This run uses the IHP SG13G2 PDK with a modified .lib file. The gates' delay, capacitance and power values were changed, so the results differ from those of the original IHP SG13G2. The other PDK files (.lef, .gds, wire RC) are unchanged.

--- src/rtl/bs_readout.sv ---
// bs_readout: on each bs_ready toggle, reads the 16384-word capture RAM and streams it as framed words.
// Define BS_HEADER_EN to put a tagged header word in front of every frame.
module bs_readout #(
  parameter int unsigned FRAME_LEN = 512,
  parameter logic [7:0]  HDR_TAG   = 8'hB5
) (
  input  logic        clock,
  input  logic        reset,
  input  logic        bs_ready,
  output logic [13:0] rd_addr,
  input  logic [15:0] rd_data,
  output logic [15:0] tx_data,
  output logic        tx_valid,
  input  logic        tx_ready,
  output logic        tx_sof,
  output logic        busy,
  output logic [7:0]  overrun_cnt
);

`ifdef BS_HEADER_EN
  localparam bit HDR_EN = 1'b1;
`else
  localparam bit HDR_EN = 1'b0;
`endif

  localparam int unsigned FL_W     = $clog2(FRAME_LEN);
  localparam logic [13:0] FL_MASK  = 14'(FRAME_LEN - 1);
  localparam logic [13:0] LAST_FRM = 14'((16384 / FRAME_LEN) - 1);

  typedef enum logic [1:0] {IDLE, HDR, DATA} state_t;

  state_t      state;
  logic        rdy_q;
  logic        pending;
  logic [13:0] word_idx;
  logic [13:0] frame_idx;
  logic [2:0]  capture_seq;

  logic        iss_act;
  logic        hdr_due;
  logic        s1_v;
  logic        s1_hdr;
  logic        s1_sof;
  logic [1:0]  occ;
  logic [15:0] tail_data;
  logic        tail_sof;

  logic        cap_event;
  logic        start;
  logic        pop;
  logic        hdr_push;
  logic        slot_hdr;
  logic        room;
  logic        issue;
  logic [2:0]  fill;
  logic [15:0] hdr_word;
  logic        push;
  logic [15:0] push_word;
  logic        push_sof;

  assign cap_event = bs_ready ^ rdy_q;
  assign start     = (state == IDLE) && (cap_event || pending);
  assign tx_valid  = (occ != 2'd0);
  assign pop       = tx_valid && tx_ready;
  assign hdr_push  = start && HDR_EN;
  assign slot_hdr  = HDR_EN && hdr_due && !start;
  assign hdr_word  = {HDR_TAG, capture_seq, 5'(rd_addr >> FL_W)};

  // A read issued now lands in the skid buffer next clock, so it may only go out
  // if at most one entry will be held once this edge's push and pop have settled.
  assign fill  = {1'b0, occ} + {2'b00, s1_v} + {2'b00, hdr_push} - {2'b00, pop};
  assign room  = (fill <= 3'd1);
  assign issue = (start || iss_act) && room;

  // NOTE: every always_comb output gets a default first, so no path leaves it unassigned and no latch is inferred.
  always_comb begin
    push      = hdr_push || s1_v;
    push_word = rd_data;
    push_sof  = s1_sof;
    if (hdr_push || s1_hdr) begin
      push_word = hdr_word;
      push_sof  = 1'b1;
    end
  end

  // Acceptance-side sequencer: frame bookkeeping, capture queueing and busy.
  // NOTE: state registers use non-blocking assignments so every flop samples pre-edge values.
  always_ff @(posedge clock) begin
    if (reset) begin
      rdy_q       <= bs_ready;
      state       <= IDLE;
      pending     <= 1'b0;
      word_idx    <= '0;
      frame_idx   <= '0;
      capture_seq <= '0;
      overrun_cnt <= '0;
      busy        <= 1'b0;
    end else begin
      rdy_q <= bs_ready;
      if (busy && cap_event) begin
        if (!pending)                  pending     <= 1'b1;
        else if (overrun_cnt != 8'hFF) overrun_cnt <= overrun_cnt + 8'd1;
      end
      case (state)
        IDLE: if (start) begin
          pending   <= cap_event && pending;
          word_idx  <= '0;
          frame_idx <= '0;
          busy      <= 1'b1;
          if (HDR_EN) state <= HDR;
          else        state <= DATA;
        end
        HDR: if (pop) state <= DATA;
        DATA: if (pop) begin
          if (word_idx == FL_MASK) begin
            word_idx  <= '0;
            frame_idx <= frame_idx + 14'd1;
            if (frame_idx == LAST_FRM) begin
              state       <= IDLE;
              busy        <= 1'b0;
              capture_seq <= capture_seq + 3'd1;
            end else if (HDR_EN) begin
              state <= HDR;
            end
          end else begin
            word_idx <= word_idx + 14'd1;
          end
        end
        default: state <= IDLE;
      endcase
    end
  end

  // Issue side runs ahead of acceptance: header slots and RAM reads share one pipeline stage.
  always_ff @(posedge clock) begin
    if (reset) begin
      rd_addr <= '0;
      iss_act <= 1'b0;
      hdr_due <= 1'b0;
      s1_v    <= 1'b0;
      s1_hdr  <= 1'b0;
      s1_sof  <= 1'b0;
      occ     <= 2'd0;
      tx_data <= '0;
      tx_sof  <= 1'b0;
    end else begin
      if (start) begin
        iss_act <= 1'b1;
        hdr_due <= 1'b0;
      end
      s1_v   <= issue;
      s1_hdr <= issue && slot_hdr;
      s1_sof <= !HDR_EN && ((rd_addr & FL_MASK) == 14'd0);
      if (issue) begin
        if (slot_hdr) begin
          hdr_due <= 1'b0;
        end else begin
          rd_addr <= rd_addr + 14'd1;
          if ((rd_addr & FL_MASK) == FL_MASK) hdr_due <= HDR_EN;
          if (rd_addr == 14'h3FFF) begin
            iss_act <= 1'b0;
            hdr_due <= 1'b0;
          end
        end
      end
      case (occ)
        2'd0: if (push) begin
          tx_data <= push_word;
          tx_sof  <= push_sof;
          occ     <= 2'd1;
        end
        2'd1: begin
          if (push && pop) begin
            tx_data <= push_word;
            tx_sof  <= push_sof;
          end else if (push) begin
            occ <= 2'd2;
          end else if (pop) begin
            occ <= 2'd0;
          end
        end
        default: if (pop) begin
          tx_data <= tail_data;
          tx_sof  <= tail_sof;
          if (!push) occ <= 2'd1;
        end
      endcase
    end
  end

  // NOTE: the second skid entry is pure payload, only read after being written, so it carries no reset.
  always_ff @(posedge clock) begin
    if (push && ((occ == 2'd1 && !pop) || (occ == 2'd2 && pop))) begin
      tail_data <= push_word;
      tail_sof  <= push_sof;
    end
  end

endmodule

--- config.mk ---
export PLATFORM = ihp-sg13g2
export DESIGN_NAME = bs_readout
export DESIGN_NICKNAME = d
export VERILOG_FILES = /design/src/rtl/bs_readout.sv
export SDC_FILE = /design/constraint.sdc
export NUM_CORES = 1
export LEC_CHECK = 0
export BUFFER_PORTS_ARGS = -buffer_cell sg13g2_buf_4
export CAP_MARGIN = 40
export CORE_MARGIN = 20
export CORE_UTILIZATION = 28
export DETAILED_ROUTE_END_ITERATION = 10
export LIB_FILES = /design/modified/sg13g2_stdcell_typ_1p20V_25C.lib
export PLACE_DENSITY = 0.55
export SLEW_MARGIN = 10
export SYNTH_ARGS = -nofsm -noshare
export SYNTH_HDL_FRONTEND = slang
export SYNTH_SLANG_ARGS = --single-unit
--- constraint.sdc ---
create_clock -name clock -period 0.95 [get_ports clock]
set_clock_uncertainty 0.15 [all_clocks]
set_input_delay 0.0475 -clock clock [delete_from_list [all_inputs] [get_ports clock]]
set_output_delay 0.0475 -clock clock [all_outputs]
set_load 0.05 [all_outputs]
--- ihp-sg13g2_excerpts/config.mk ---
# From ihp-sg13g2/config.mk (excerpt)
# The design's config.mk overrides what is set with ?=.
export DONT_USE_CELLS += \
sg13g2_lgcp_1 \
sg13g2_sighold \
sg13g2_slgcp_1 \
sg13g2_dfrbp_2
export MIN_ROUTING_LAYER    ?= Metal2
export MAX_ROUTING_LAYER    ?= Metal5
--- ihp-sg13g2_excerpts/tech.lef ---
# From ihp-sg13g2/lef/sg13g2_tech.lef (excerpt)
LAYER Metal1
  TYPE ROUTING ;
  DIRECTION HORIZONTAL ;
  PITCH 0.42 ;
  WIDTH 0.16 ;
END Metal1
LAYER Metal2
  TYPE ROUTING ;
  DIRECTION VERTICAL ;
  PITCH 0.48 ;
  WIDTH 0.20 ;
END Metal2
LAYER Metal3
  TYPE ROUTING ;
  DIRECTION HORIZONTAL ;
  PITCH 0.42 ;
  WIDTH 0.20 ;
END Metal3
LAYER Metal4
  TYPE ROUTING ;
  DIRECTION VERTICAL ;
  PITCH 0.48 ;
  WIDTH 0.20 ;
END Metal4
LAYER Metal5
  TYPE ROUTING ;
  DIRECTION HORIZONTAL ;
  PITCH 0.42 ;
  WIDTH 0.20 ;
END Metal5
# From ihp-sg13g2/lef/sg13g2_stdcell.lef (excerpt)
SITE CoreSite
  CLASS CORE ;
  SIZE 0.48 BY 3.78 ;
END CoreSite
--- ihp-sg13g2_excerpts/setRC.tcl ---
# From ihp-sg13g2/setRC.tcl (excerpt)
# kohm/um and pF/um, for estimates until the routed wires are extracted.
set_layer_rc -layer Metal2 -resistance 2.53519E-03 -capacitance 1.69121E-04
set_layer_rc -layer Metal3 -resistance 1.54329E-03 -capacitance 1.82832E-04
set_layer_rc -layer Metal4 -resistance 6.31424E-04 -capacitance 1.66454E-04
set_layer_rc -layer Metal5 -resistance 6.84051E-04 -capacitance 8.57431E-05
set_wire_rc -signal -resistance 2.07259E-03 -capacitance 1.73072E-04
set_wire_rc -clock -resistance 2.48603E-03 -capacitance 1.44812E-04
--- ihp-sg13g2_excerpts/modified/cells.lib ---
/* modified .lib (not the original values) */
/* Excerpt of the modified library that the flow read. Cells: for some kinds of gate, the type with
   the most total area after synthesis. It also covers part of the worst setup path after synthesis.
   Delay tables are given for some arcs of that path, cut to the rows and columns near its slews and
   loads. Where several tables fit an arc's edges, the slowest sets its delay; tables that set no
   delay on this path are left out. Further tables are examples, with their first few index points
   only. Other cells, attributes and tables are omitted. */
/* /design/modified/sg13g2_stdcell_typ_1p20V_25C.lib (modified) */
library (sg13g2_stdcell_typ_1p20V_25C) {
  delay_model : table_lookup;
  capacitive_load_unit (1,pf);
  leakage_power_unit : "1pW";
  time_unit : "1ns";
  voltage_unit : "1V";
  input_threshold_pct_fall : 50;
  input_threshold_pct_rise : 50;
  nom_voltage : 1.2;
  output_threshold_pct_fall : 50;
  output_threshold_pct_rise : 50;
  slew_lower_threshold_pct_fall : 20;
  slew_lower_threshold_pct_rise : 20;
  slew_upper_threshold_pct_fall : 80;
  slew_upper_threshold_pct_rise : 80;
  power_lut_template (POWER_7x7ds1) {
    variable_1 : input_transition_time;
    variable_2 : total_output_net_capacitance;
  }
  lu_table_template (TIMING_DELAY_7x7ds1) {
    variable_1 : input_net_transition;
    variable_2 : total_output_net_capacitance;
  }
  power_lut_template (passive_POWER_7x1ds1) {
    variable_1 : input_transition_time;
  }
  cell (sg13g2_a21o_1) {
    area : 12.7008;
    pin (X) {
      direction : "output";
      function : "((A1*A2)+B1)";
      timing () {
        related_pin : "A2";
        timing_sense : positive_unate;
        timing_type : combinational;
        when : "!B1";
        cell_rise (TIMING_DELAY_7x7ds1) {
          index_1 ("0.0966, 0.174");
          index_2 ("0.001, 0.0234");
          values ( \
            "0.0695675, 0.111464", \
            "0.0838809, 0.126423" \
          );
        }
      }
    }
    pin (A1) {
      direction : "input";
      capacitance : 0.00290781;
    }
    pin (A2) {
      direction : "input";
      capacitance : 0.00300385;
    }
    pin (B1) {
      direction : "input";
      capacitance : 0.00281584;
    }
  }
  cell (sg13g2_a21oi_1) {
    area : 9.072;
    cell_leakage_power : 212.927;
    pin (Y) {
      direction : "output";
      function : "!((A1*A2)+B1)";
    }
    pin (A1) {
      direction : "input";
      capacitance : 0.00322489;
    }
    pin (A2) {
      direction : "input";
      capacitance : 0.00326295;
    }
    pin (B1) {
      direction : "input";
      capacitance : 0.00307977;
    }
  }
  cell (sg13g2_and2_1) {
    area : 9.072;
    cell_leakage_power : 165.132;
    pin (X) {
      direction : "output";
      function : "(A*B)";
    }
    pin (A) {
      direction : "input";
      capacitance : 0.00300022;
    }
    pin (B) {
      direction : "input";
      capacitance : 0.00299262;
    }
  }
  cell (sg13g2_and3_1) {
    area : 12.7008;
    pin (X) {
      direction : "output";
      function : "(A*B*C)";
      timing () {
        related_pin : "A";
        timing_sense : positive_unate;
        timing_type : combinational;
        cell_rise (TIMING_DELAY_7x7ds1) {
          index_1 ("0.0186, 0.0966");
          index_2 ("0.001, 0.0234");
          values ( \
            "0.0943954, 0.173783", \
            "0.127785, 0.207709" \
          );
        }
      }
    }
    pin (A) {
      direction : "input";
      capacitance : 0.00299215;
    }
    pin (B) {
      direction : "input";
      capacitance : 0.002967;
    }
    pin (C) {
      direction : "input";
      capacitance : 0.00297653;
    }
  }
  cell (sg13g2_buf_16) {
    area : 45.36;
    pin (X) {
      direction : "output";
      function : "A";
      timing () {
        related_pin : "A";
        timing_sense : positive_unate;
        timing_type : combinational;
        cell_rise (TIMING_DELAY_7x7ds1) {
          index_1 ("0.174, 0.3294");
          index_2 ("0.001, 0.3744, 0.624");
          values ( \
            "0.0837985, 0.138598, 0.169677", \
            "0.109008, 0.166829, 0.197658" \
          );
        }
      }
    }
    pin (A) {
      direction : "input";
      capacitance : 0.0168794;
    }
  }
  cell (sg13g2_buf_2) {
    area : 9.072;
    cell_leakage_power : 285.026;
    pin (X) {
      direction : "output";
      function : "A";
    }
    pin (A) {
      direction : "input";
      capacitance : 0.00259307;
    }
  }
  cell (sg13g2_dfrbpq_1) {
    area : 48.9888;
    cell_leakage_power : 730.038;
    pin (Q) {
      direction : "output";
      function : "IQ";
      timing () {
        related_pin : "CLK";
        timing_sense : non_unate;
        timing_type : rising_edge;
        cell_rise (TIMING_DELAY_7x7ds1) {
          index_1 ("0.0186, 0.0966");
          index_2 ("0.039, 0.0648, 0.108, 0.18");
          values ( \
            "0.225141, 0.286231, 0.387841, 0.557142", \
            "0.257664, 0.318449, 0.420127, 0.589535" \
          );
        }
      }
    }
    pin (CLK) {
      direction : "input";
      capacitance : 0.00235423;
      internal_power () {
        rise_power (passive_POWER_7x1ds1) {
          index_1 ("0.0186, 0.0966");
          values ( \
            "0.00640714, 0.00618309" \
          );
        }
      }
    }
    pin (D) {
      direction : "input";
      capacitance : 0.00120668;
    }
    pin (RESET_B) {
      direction : "input";
      capacitance : 0.00432366;
    }
    ff (IQ,IQN) {
      clear : "RESET_B'";
      clocked_on : "CLK";
      next_state : "D";
    }
  }
  cell (sg13g2_inv_1) {
    area : 5.4432;
    cell_leakage_power : 112.776;
    pin (Y) {
      direction : "output";
      function : "!(A)";
      timing () {
        related_pin : "A";
        timing_sense : negative_unate;
        timing_type : combinational;
        cell_rise (TIMING_DELAY_7x7ds1) {
          index_1 ("0.0186, 0.0966");
          index_2 ("0.001, 0.0234");
          values ( \
            "0.0131614, 0.054334", \
            "0.0254934, 0.0815226" \
          );
        }
      }
    }
    pin (A) {
      direction : "input";
      capacitance : 0.00324022;
    }
  }
  cell (sg13g2_mux2_1) {
    area : 18.144;
    cell_leakage_power : 347.338;
    pin (X) {
      direction : "output";
      function : "(!S*A0)+(S*A1)";
      timing () {
        related_pin : "A0";
        timing_sense : positive_unate;
        timing_type : combinational;
        cell_rise (TIMING_DELAY_7x7ds1) {
          index_1 ("0.0186, 0.0966, 0.174");
          index_2 ("0.001, 0.0234, 0.039");
          values ( \
            "0.0762072, 0.144328, 0.187146", \
            "0.110464, 0.178905, 0.221816", \
            "0.133775, 0.203078, 0.246127" \
          );
        }
      }
      internal_power () {
        related_pin : "S";
        rise_power (POWER_7x7ds1) {
          index_1 ("0.0186, 0.0966, 0.174");
          index_2 ("0.001, 0.0234, 0.039");
          values ( \
            "0.00689835, 0.0071876, 0.0072085", \
            "0.00682893, 0.00710351, 0.0071479", \
            "0.00680521, 0.00702599, 0.00707281" \
          );
        }
      }
    }
    pin (A0) {
      direction : "input";
      capacitance : 0.00269713;
    }
    pin (A1) {
      direction : "input";
      capacitance : 0.00279807;
    }
    pin (S) {
      direction : "input";
      capacitance : 0.0048988;
    }
  }
  cell (sg13g2_nand3_1) {
    area : 9.072;
    cell_leakage_power : 125.546;
    pin (Y) {
      direction : "output";
      function : "!(A*B*C)";
    }
    pin (A) {
      direction : "input";
      capacitance : 0.00365731;
    }
    pin (B) {
      direction : "input";
      capacitance : 0.00382205;
    }
    pin (C) {
      direction : "input";
      capacitance : 0.00378355;
    }
  }
  cell (sg13g2_nand4_1) {
    area : 10.8864;
    pin (Y) {
      direction : "output";
      function : "!(A*B*C*D)";
      timing () {
        related_pin : "C";
        timing_sense : negative_unate;
        timing_type : combinational;
        cell_fall (TIMING_DELAY_7x7ds1) {
          index_1 ("0.0186, 0.0966");
          index_2 ("0.001, 0.0234");
          values ( \
            "0.0443462, 0.143984", \
            "0.0587104, 0.160777" \
          );
        }
      }
    }
    pin (A) {
      direction : "input";
      capacitance : 0.00364621;
    }
    pin (B) {
      direction : "input";
      capacitance : 0.00382313;
    }
    pin (C) {
      direction : "input";
      capacitance : 0.00384692;
    }
    pin (D) {
      direction : "input";
      capacitance : 0.00380916;
    }
  }
  cell (sg13g2_nor2_1) {
    area : 7.2576;
    cell_leakage_power : 162.53;
    pin (Y) {
      direction : "output";
      function : "!(A+B)";
      internal_power () {
        related_pin : "B";
        rise_power (POWER_7x7ds1) {
          index_1 ("0.0186, 0.0966, 0.174");
          index_2 ("0.001, 0.0234, 0.039");
          values ( \
            "0.00145998, 0.00173305, 0.00173469", \
            "0.00140546, 0.0015675, 0.00159072", \
            "0.00150617, 0.00155305, 0.00156549" \
          );
        }
      }
    }
    pin (A) {
      direction : "input";
      capacitance : 0.00291905;
    }
    pin (B) {
      direction : "input";
      capacitance : 0.0028023;
    }
  }
  cell (sg13g2_nor4_2) {
    area : 21.7728;
    pin (Y) {
      direction : "output";
      function : "!(A+B+C+D)";
      timing () {
        related_pin : "C";
        timing_sense : negative_unate;
        timing_type : combinational;
        cell_rise (TIMING_DELAY_7x7ds1) {
          index_1 ("0.0966, 0.174");
          index_2 ("0.001, 0.0468");
          values ( \
            "0.110558, 0.376924", \
            "0.125837, 0.40024" \
          );
        }
      }
    }
    pin (A) {
      direction : "input";
      capacitance : 0.00552852;
    }
    pin (B) {
      direction : "input";
      capacitance : 0.00548847;
    }
    pin (C) {
      direction : "input";
      capacitance : 0.00544518;
    }
    pin (D) {
      direction : "input";
      capacitance : 0.00531261;
    }
  }
  cell (sg13g2_o21ai_1) {
    area : 9.072;
    cell_leakage_power : 143.103;
    pin (Y) {
      direction : "output";
      function : "!((A1+A2)*B1)";
      timing () {
        related_pin : "A1";
        timing_sense : negative_unate;
        timing_type : combinational;
        cell_rise (TIMING_DELAY_7x7ds1) {
          index_1 ("0.0186, 0.0966");
          index_2 ("0.001, 0.0234");
          values ( \
            "0.0407733, 0.136412", \
            "0.0581625, 0.15618" \
          );
        }
      }
    }
    pin (A1) {
      direction : "input";
      capacitance : 0.00404586;
    }
    pin (A2) {
      direction : "input";
      capacitance : 0.00400872;
    }
    pin (B1) {
      direction : "input";
      capacitance : 0.00385156;
    }
  }
  cell (sg13g2_or3_1) {
    area : 12.7008;
    cell_leakage_power : 152.404;
    pin (X) {
      direction : "output";
      function : "(A+B+C)";
      timing () {
        related_pin : "A";
        timing_sense : positive_unate;
        timing_type : combinational;
        cell_rise (TIMING_DELAY_7x7ds1) {
          index_1 ("0.0186, 0.0966, 0.174");
          index_2 ("0.001, 0.0234, 0.039");
          values ( \
            "0.0406705, 0.0832841, 0.110821", \
            "0.0664285, 0.109291, 0.136803", \
            "0.0839406, 0.127491, 0.154979" \
          );
        }
      }
    }
    pin (A) {
      direction : "input";
      capacitance : 0.00324279;
    }
    pin (B) {
      direction : "input";
      capacitance : 0.00315954;
    }
    pin (C) {
      direction : "input";
      capacitance : 0.00300385;
    }
  }
  cell (sg13g2_tiehi) {
    area : 7.2576;
    cell_leakage_power : 97.551;
    pin (L_HI) {
      direction : "output";
      function : "1";
    }
  }
  cell (sg13g2_xnor2_1) {
    area : 14.5152;
    cell_leakage_power : 222.034;
    pin (Y) {
      direction : "output";
      function : "!(A^B)";
      timing () {
        related_pin : "A";
        timing_sense : non_unate;
        timing_type : combinational;
        cell_rise (TIMING_DELAY_7x7ds1) {
          index_1 ("0.0186, 0.0966, 0.174");
          index_2 ("0.001, 0.0234, 0.039");
          values ( \
            "0.0397092, 0.136083, 0.201733", \
            "0.0598146, 0.159566, 0.225482", \
            "0.0723045, 0.179848, 0.246333" \
          );
        }
      }
    }
    pin (A) {
      direction : "input";
      capacitance : 0.00590288;
    }
    pin (B) {
      direction : "input";
      capacitance : 0.00534273;
    }
  }
}
(results with the modified .lib)
==> Use of the excerpt's cells after synthesis <==
{ "synth_cell_usage": {"columns": ["cell_type", "count", "area_um2"], "rows": [
  ["dfrbpq_1", 92, 4507.0],
  ["mux2_1", 41, 743.9],
  ["nor2_1", 64, 464.5],
  ["a21oi_1", 35, 317.5],
  ["or3_1", 16, 203.2],
  ["xnor2_1", 14, 203.2],
  ["o21ai_1", 21, 190.5],
  ["nand3_1", 19, 172.4],
  ["buf_2", 15, 136.1],
  ["a21o_1", 10, 127.0],
  ["and2_1", 11, 99.8],
  ["nand4_1", 9, 98.0],
  ["inv_1", 17, 92.5],
  ["and3_1", 7, 88.9],
  ["buf_16", 1, 45.4],
  ["nor4_2", 2, 43.5],
  ["tiehi", 1, 7.3],
  ["other types (20)", 111, 1095.7],
  ["total", 486, 8636.4]
]} }

==> Slew, load and delay along the worst setup path after synthesis <==
Ideal clock, no wire load.
{ "synth_launch": {"kind": "register to register", "launch_clk_at_ns": 0.0000} }
{ "synth_path_arcs": {"columns": ["cell_type", "arc", "edge_in_out", "in_slew_ns", "fanout", "output_load_pF", "arc_delay_ns", "out_arrival_ns"], "rows": [
  ["dfrbpq_1", "CLK -> Q", "rise -> rise", 0.0000, 2, 0.0672, 0.2841, 0.2841],
  ["buf_16", "A -> X", "rise -> rise", 0.2367, 6, 0.0214, 0.0970, 0.3811],
  ["and3_1", "A -> X", "rise -> rise", 0.0213, 1, 0.0038, 0.1055, 0.4867],
  ["buf_4", "A -> X", "rise -> rise", 0.0415, 5, 0.0189, 0.0694, 0.5561],
  ["nand4_1", "C -> Y", "rise -> fall", 0.0262, 4, 0.0142, 0.1048, 0.6609],
  ["nor4_2", "C -> Y", "fall -> rise", 0.1192, 3, 0.0101, 0.1685, 0.8294],
  ["a21o_1", "A2 -> X", "rise -> rise", 0.1472, 1, 0.0062, 0.0887, 0.9180],
  ["a21oi_2", "A1 -> Y", "rise -> fall", 0.0250, 1, 0.0012, 0.0229, 0.9410]
]} }
{ "synth_path_end": {"t_arrival_ns": 0.9410, "t_required_ns": 0.6996, "path_slack_ns": -0.2414} }

(results with the modified .lib)
==> reports/results.tsv <==
metric	value	unit
status	finished with violations	
failing checks	fanout limit, setup timing	
Leak Pwr	1950	nW
Placement Rows	45	
GR Util Metal3	7.43	%
IO Port Bufs	60	
worst slew pin tran	0.159	ns
crit share post-route	108	%
CTS Sinks	92	
Arr. time, crit path	0.98	ns
synth unique cells	37	
footprint of the multi-input gates	3800	µm²
synthesized flop and latch total	92	
max cap viols	0	
Synth warnings	1	
GR Overflow Total	0	
# H-tree levels	4	
clk root buf	buf_8	
clock-pin slew of the registers on the worst-case setup and hold paths	0.02	ns
worst-skew pair later-pin latency	0.20	ns
per-cell routed wire length	20.8	µm
post-synthesis sequential area ratio	52.2	%
antenna cells	0	
DR vias	3961	
Die Width	216	µm
CP Capture Type	flop	
worst path required time	0.90	ns
crit-path max FO	6	
Top FF cell, synth	dfrbpq_1	
antenna-violating nets left	0	
GRT Util Overall	4.82	%
total power divided by cell area	690	nW/µm²
hold crit path type	in -> reg	
Ports	61	
core area	29800	µm²
Metal2 Use GR	12.4	%
RSZ-0062 raised after global routing	yes	
gpl congestion	0.466	
Min Hold Slack	0.0751	ns
Reg area	4550	µm²
Final Setup Violations	18	
CTS buffer count	17	
commonest non-fill, non-tap cell in the layout	buf_1	
Final nets	784	
first-pass GRT wire length	25700	µm
layout filler cell count	1835	
Starting Density	29.0	%
Slew headroom	93.6	%
initial antenna violation count	0	
Via density	5.10	
TritonCTS clock tree	built	
largest net degree at the start of global routing	17	
worst-case clock buffer depth	2	
Post-Syn Area	8640	µm²
Final Worst Setup Slack	-0.0805	ns
critical path class	reg -> reg	
vias in the first global route	4236	
final hold vios	0	
pins over their fanout limit	1	
TritonRoute pass-1 iters	4	
setup TNS	-0.792	ns
Detailed Place HPWL	12600	µm
busiest layer in global routing	Metal2	
Final Max Tran Viols	0	
Max Freq	970	MHz
DRC errors left	0	
fin crit period	1.03	ns
tap cell count	0	
die area	46500	µm²
Synth area leaders	dfrbpq_1 52%, mux2_1 8.6%, nor2_1 5.4%	
share of Yosys cell area claimed by the top area cell type	52.2	%
1st-iter DRT viols	166	
final WL	16100	µm
Metal4 GRT Util	0.0383	%
Synth-to-Final Area Change	42.3	%
Post-Synthesis Cells	486	
share of cells above drive strength 1	22.8	%
cell taking the most area after synthesis	dfrbpq_1	
maximum VDD drop	11000	µV
mean post-synth cell area	17.8	µm²
most frequent cells in the layout	96 x buf_1, 92 x tiehi, 71 x dfrbpq_1	
DIE HEIGHT	216	µm
startpoint types	flop	
## state kept, by name (all words and copies together) (netlist names)
| register | flops |
|---|---|
| busy | 1 |
| frame_idx | 14 |
| iss_act | 1 |
| occ | 2 |
| overrun_cnt | 8 |
| pending | 1 |
| rd_addr | 14 |
| rdy_q | 1 |
| s1_sof | 1 |
| s1_v | 1 |
| tail_data | 16 |
| tail_sof | 1 |
| tx_data | 16 |
| tx_sof | 1 |
| word_idx | 14 |
## power breakdown
group | switching [mW] | total, mW | internal [mW]
Combinational | 0.674 | 1.23 | 0.559
Clock | 1.17 | 3.68 | 2.51
Sequential | 0.150 | 3.57 | 3.42
## metrics by stage
step | power (mW) | instances | cell area [µm²] | worst slack [ns] | utilization (%)
floorplan | 4.30 | 577 | 9400 | -0.124 | -
global placement | 4.66 | 710 | 10700 | -0.0989 | 35.9
detailed placement | 4.69 | 710 | 10700 | -0.0965 | 35.9
CTS | 8.51 | 763 | 12000 | -0.0759 | 40.2
global route | 8.89 | 776 | 12300 | -0.122 | 41.2
finish | 8.48 | 776 | 12300 | -0.0805 | 41.2
## synth_stat cells (10+ instances only)
library cell and instances:
nand2_1 23, a21o_1 10, buf_1 13, a21oi_1 35, xnor2_1 14, o21ai_1 21, nor2_1 64, and2_1 11
inv_1 17, mux2_1 41, nor3_1 28, buf_2 15, nand3_1 19, dfrbpq_1 92, or3_1 16
## layer usage
metal   wire length [µm]  vias up
Metal5                 0        -
Metal4               159        0
Metal3              6750       33
Metal2              9240     1692
Metal1                 -     2236
## layout make-up
cell class / count / share of cell area (%)
clock buffers: 31 / 6.98
multi-input cells: 341 / 30.9
tie cells: 92 / 5.43
flip-flops and latches: 92 / 37.0
inverters: 17 / 0.797
repair buffers: 203 / 18.9
## kinds of logic (layout without fill, tap and decap cells)
family | after synthesis | after routing | share of synthesized area (%)
XOR/XNOR | 16 | 16 | 2.69
flip-flops | 92 | 92 | 52.2
AO/OA/AOI/OAI | 74 | 74 | 8.53
multiplexers | 41 | 41 | 8.61
buffers and inverters | 52 | 251 | 5.59
AND/OR/NAND/NOR | 210 | 210 | 22.3
other | 1 | 92 | 0.0840
## what timing repair did
action / 4_1_cts / 5_1_grt
resized for setup: 17 / 42
setup buffers: 3 / 12
pin swaps: 11 / 28
hold endpoints to repair: 57 / 1
hold buffers: 19 / 1
setup endpoints to repair: 60 / 71
## final timing paths
path                                    from                         end  slack (ns)  depth (start not counted)
hold / removal                         reset   frame_idx[0]$_SDFFE_PP0P_        0.08                          3
setup reg to reg    word_idx[0]$_SDFFE_PP0P_   frame_idx[2]$_SDFFE_PP0P_       -0.08                          7
hold reg to reg   frame_idx[13]$_SDFFE_PP0P_  frame_idx[13]$_SDFFE_PP0P_        0.09                          2
setup / recovery    word_idx[0]$_SDFFE_PP0P_   frame_idx[2]$_SDFFE_PP0P_       -0.08                          7
## critical path, cell delays in order (launching register included)
cell	delay (ns)
dfrbpq_2	0.15
and3_2	0.15
and3_2	0.16
a21oi_2	0.07
buf_4	0.07
buf_8	0.05
or3_1	0.08
a21oi_1	0.04
Power figures use the tool's default switching activity.
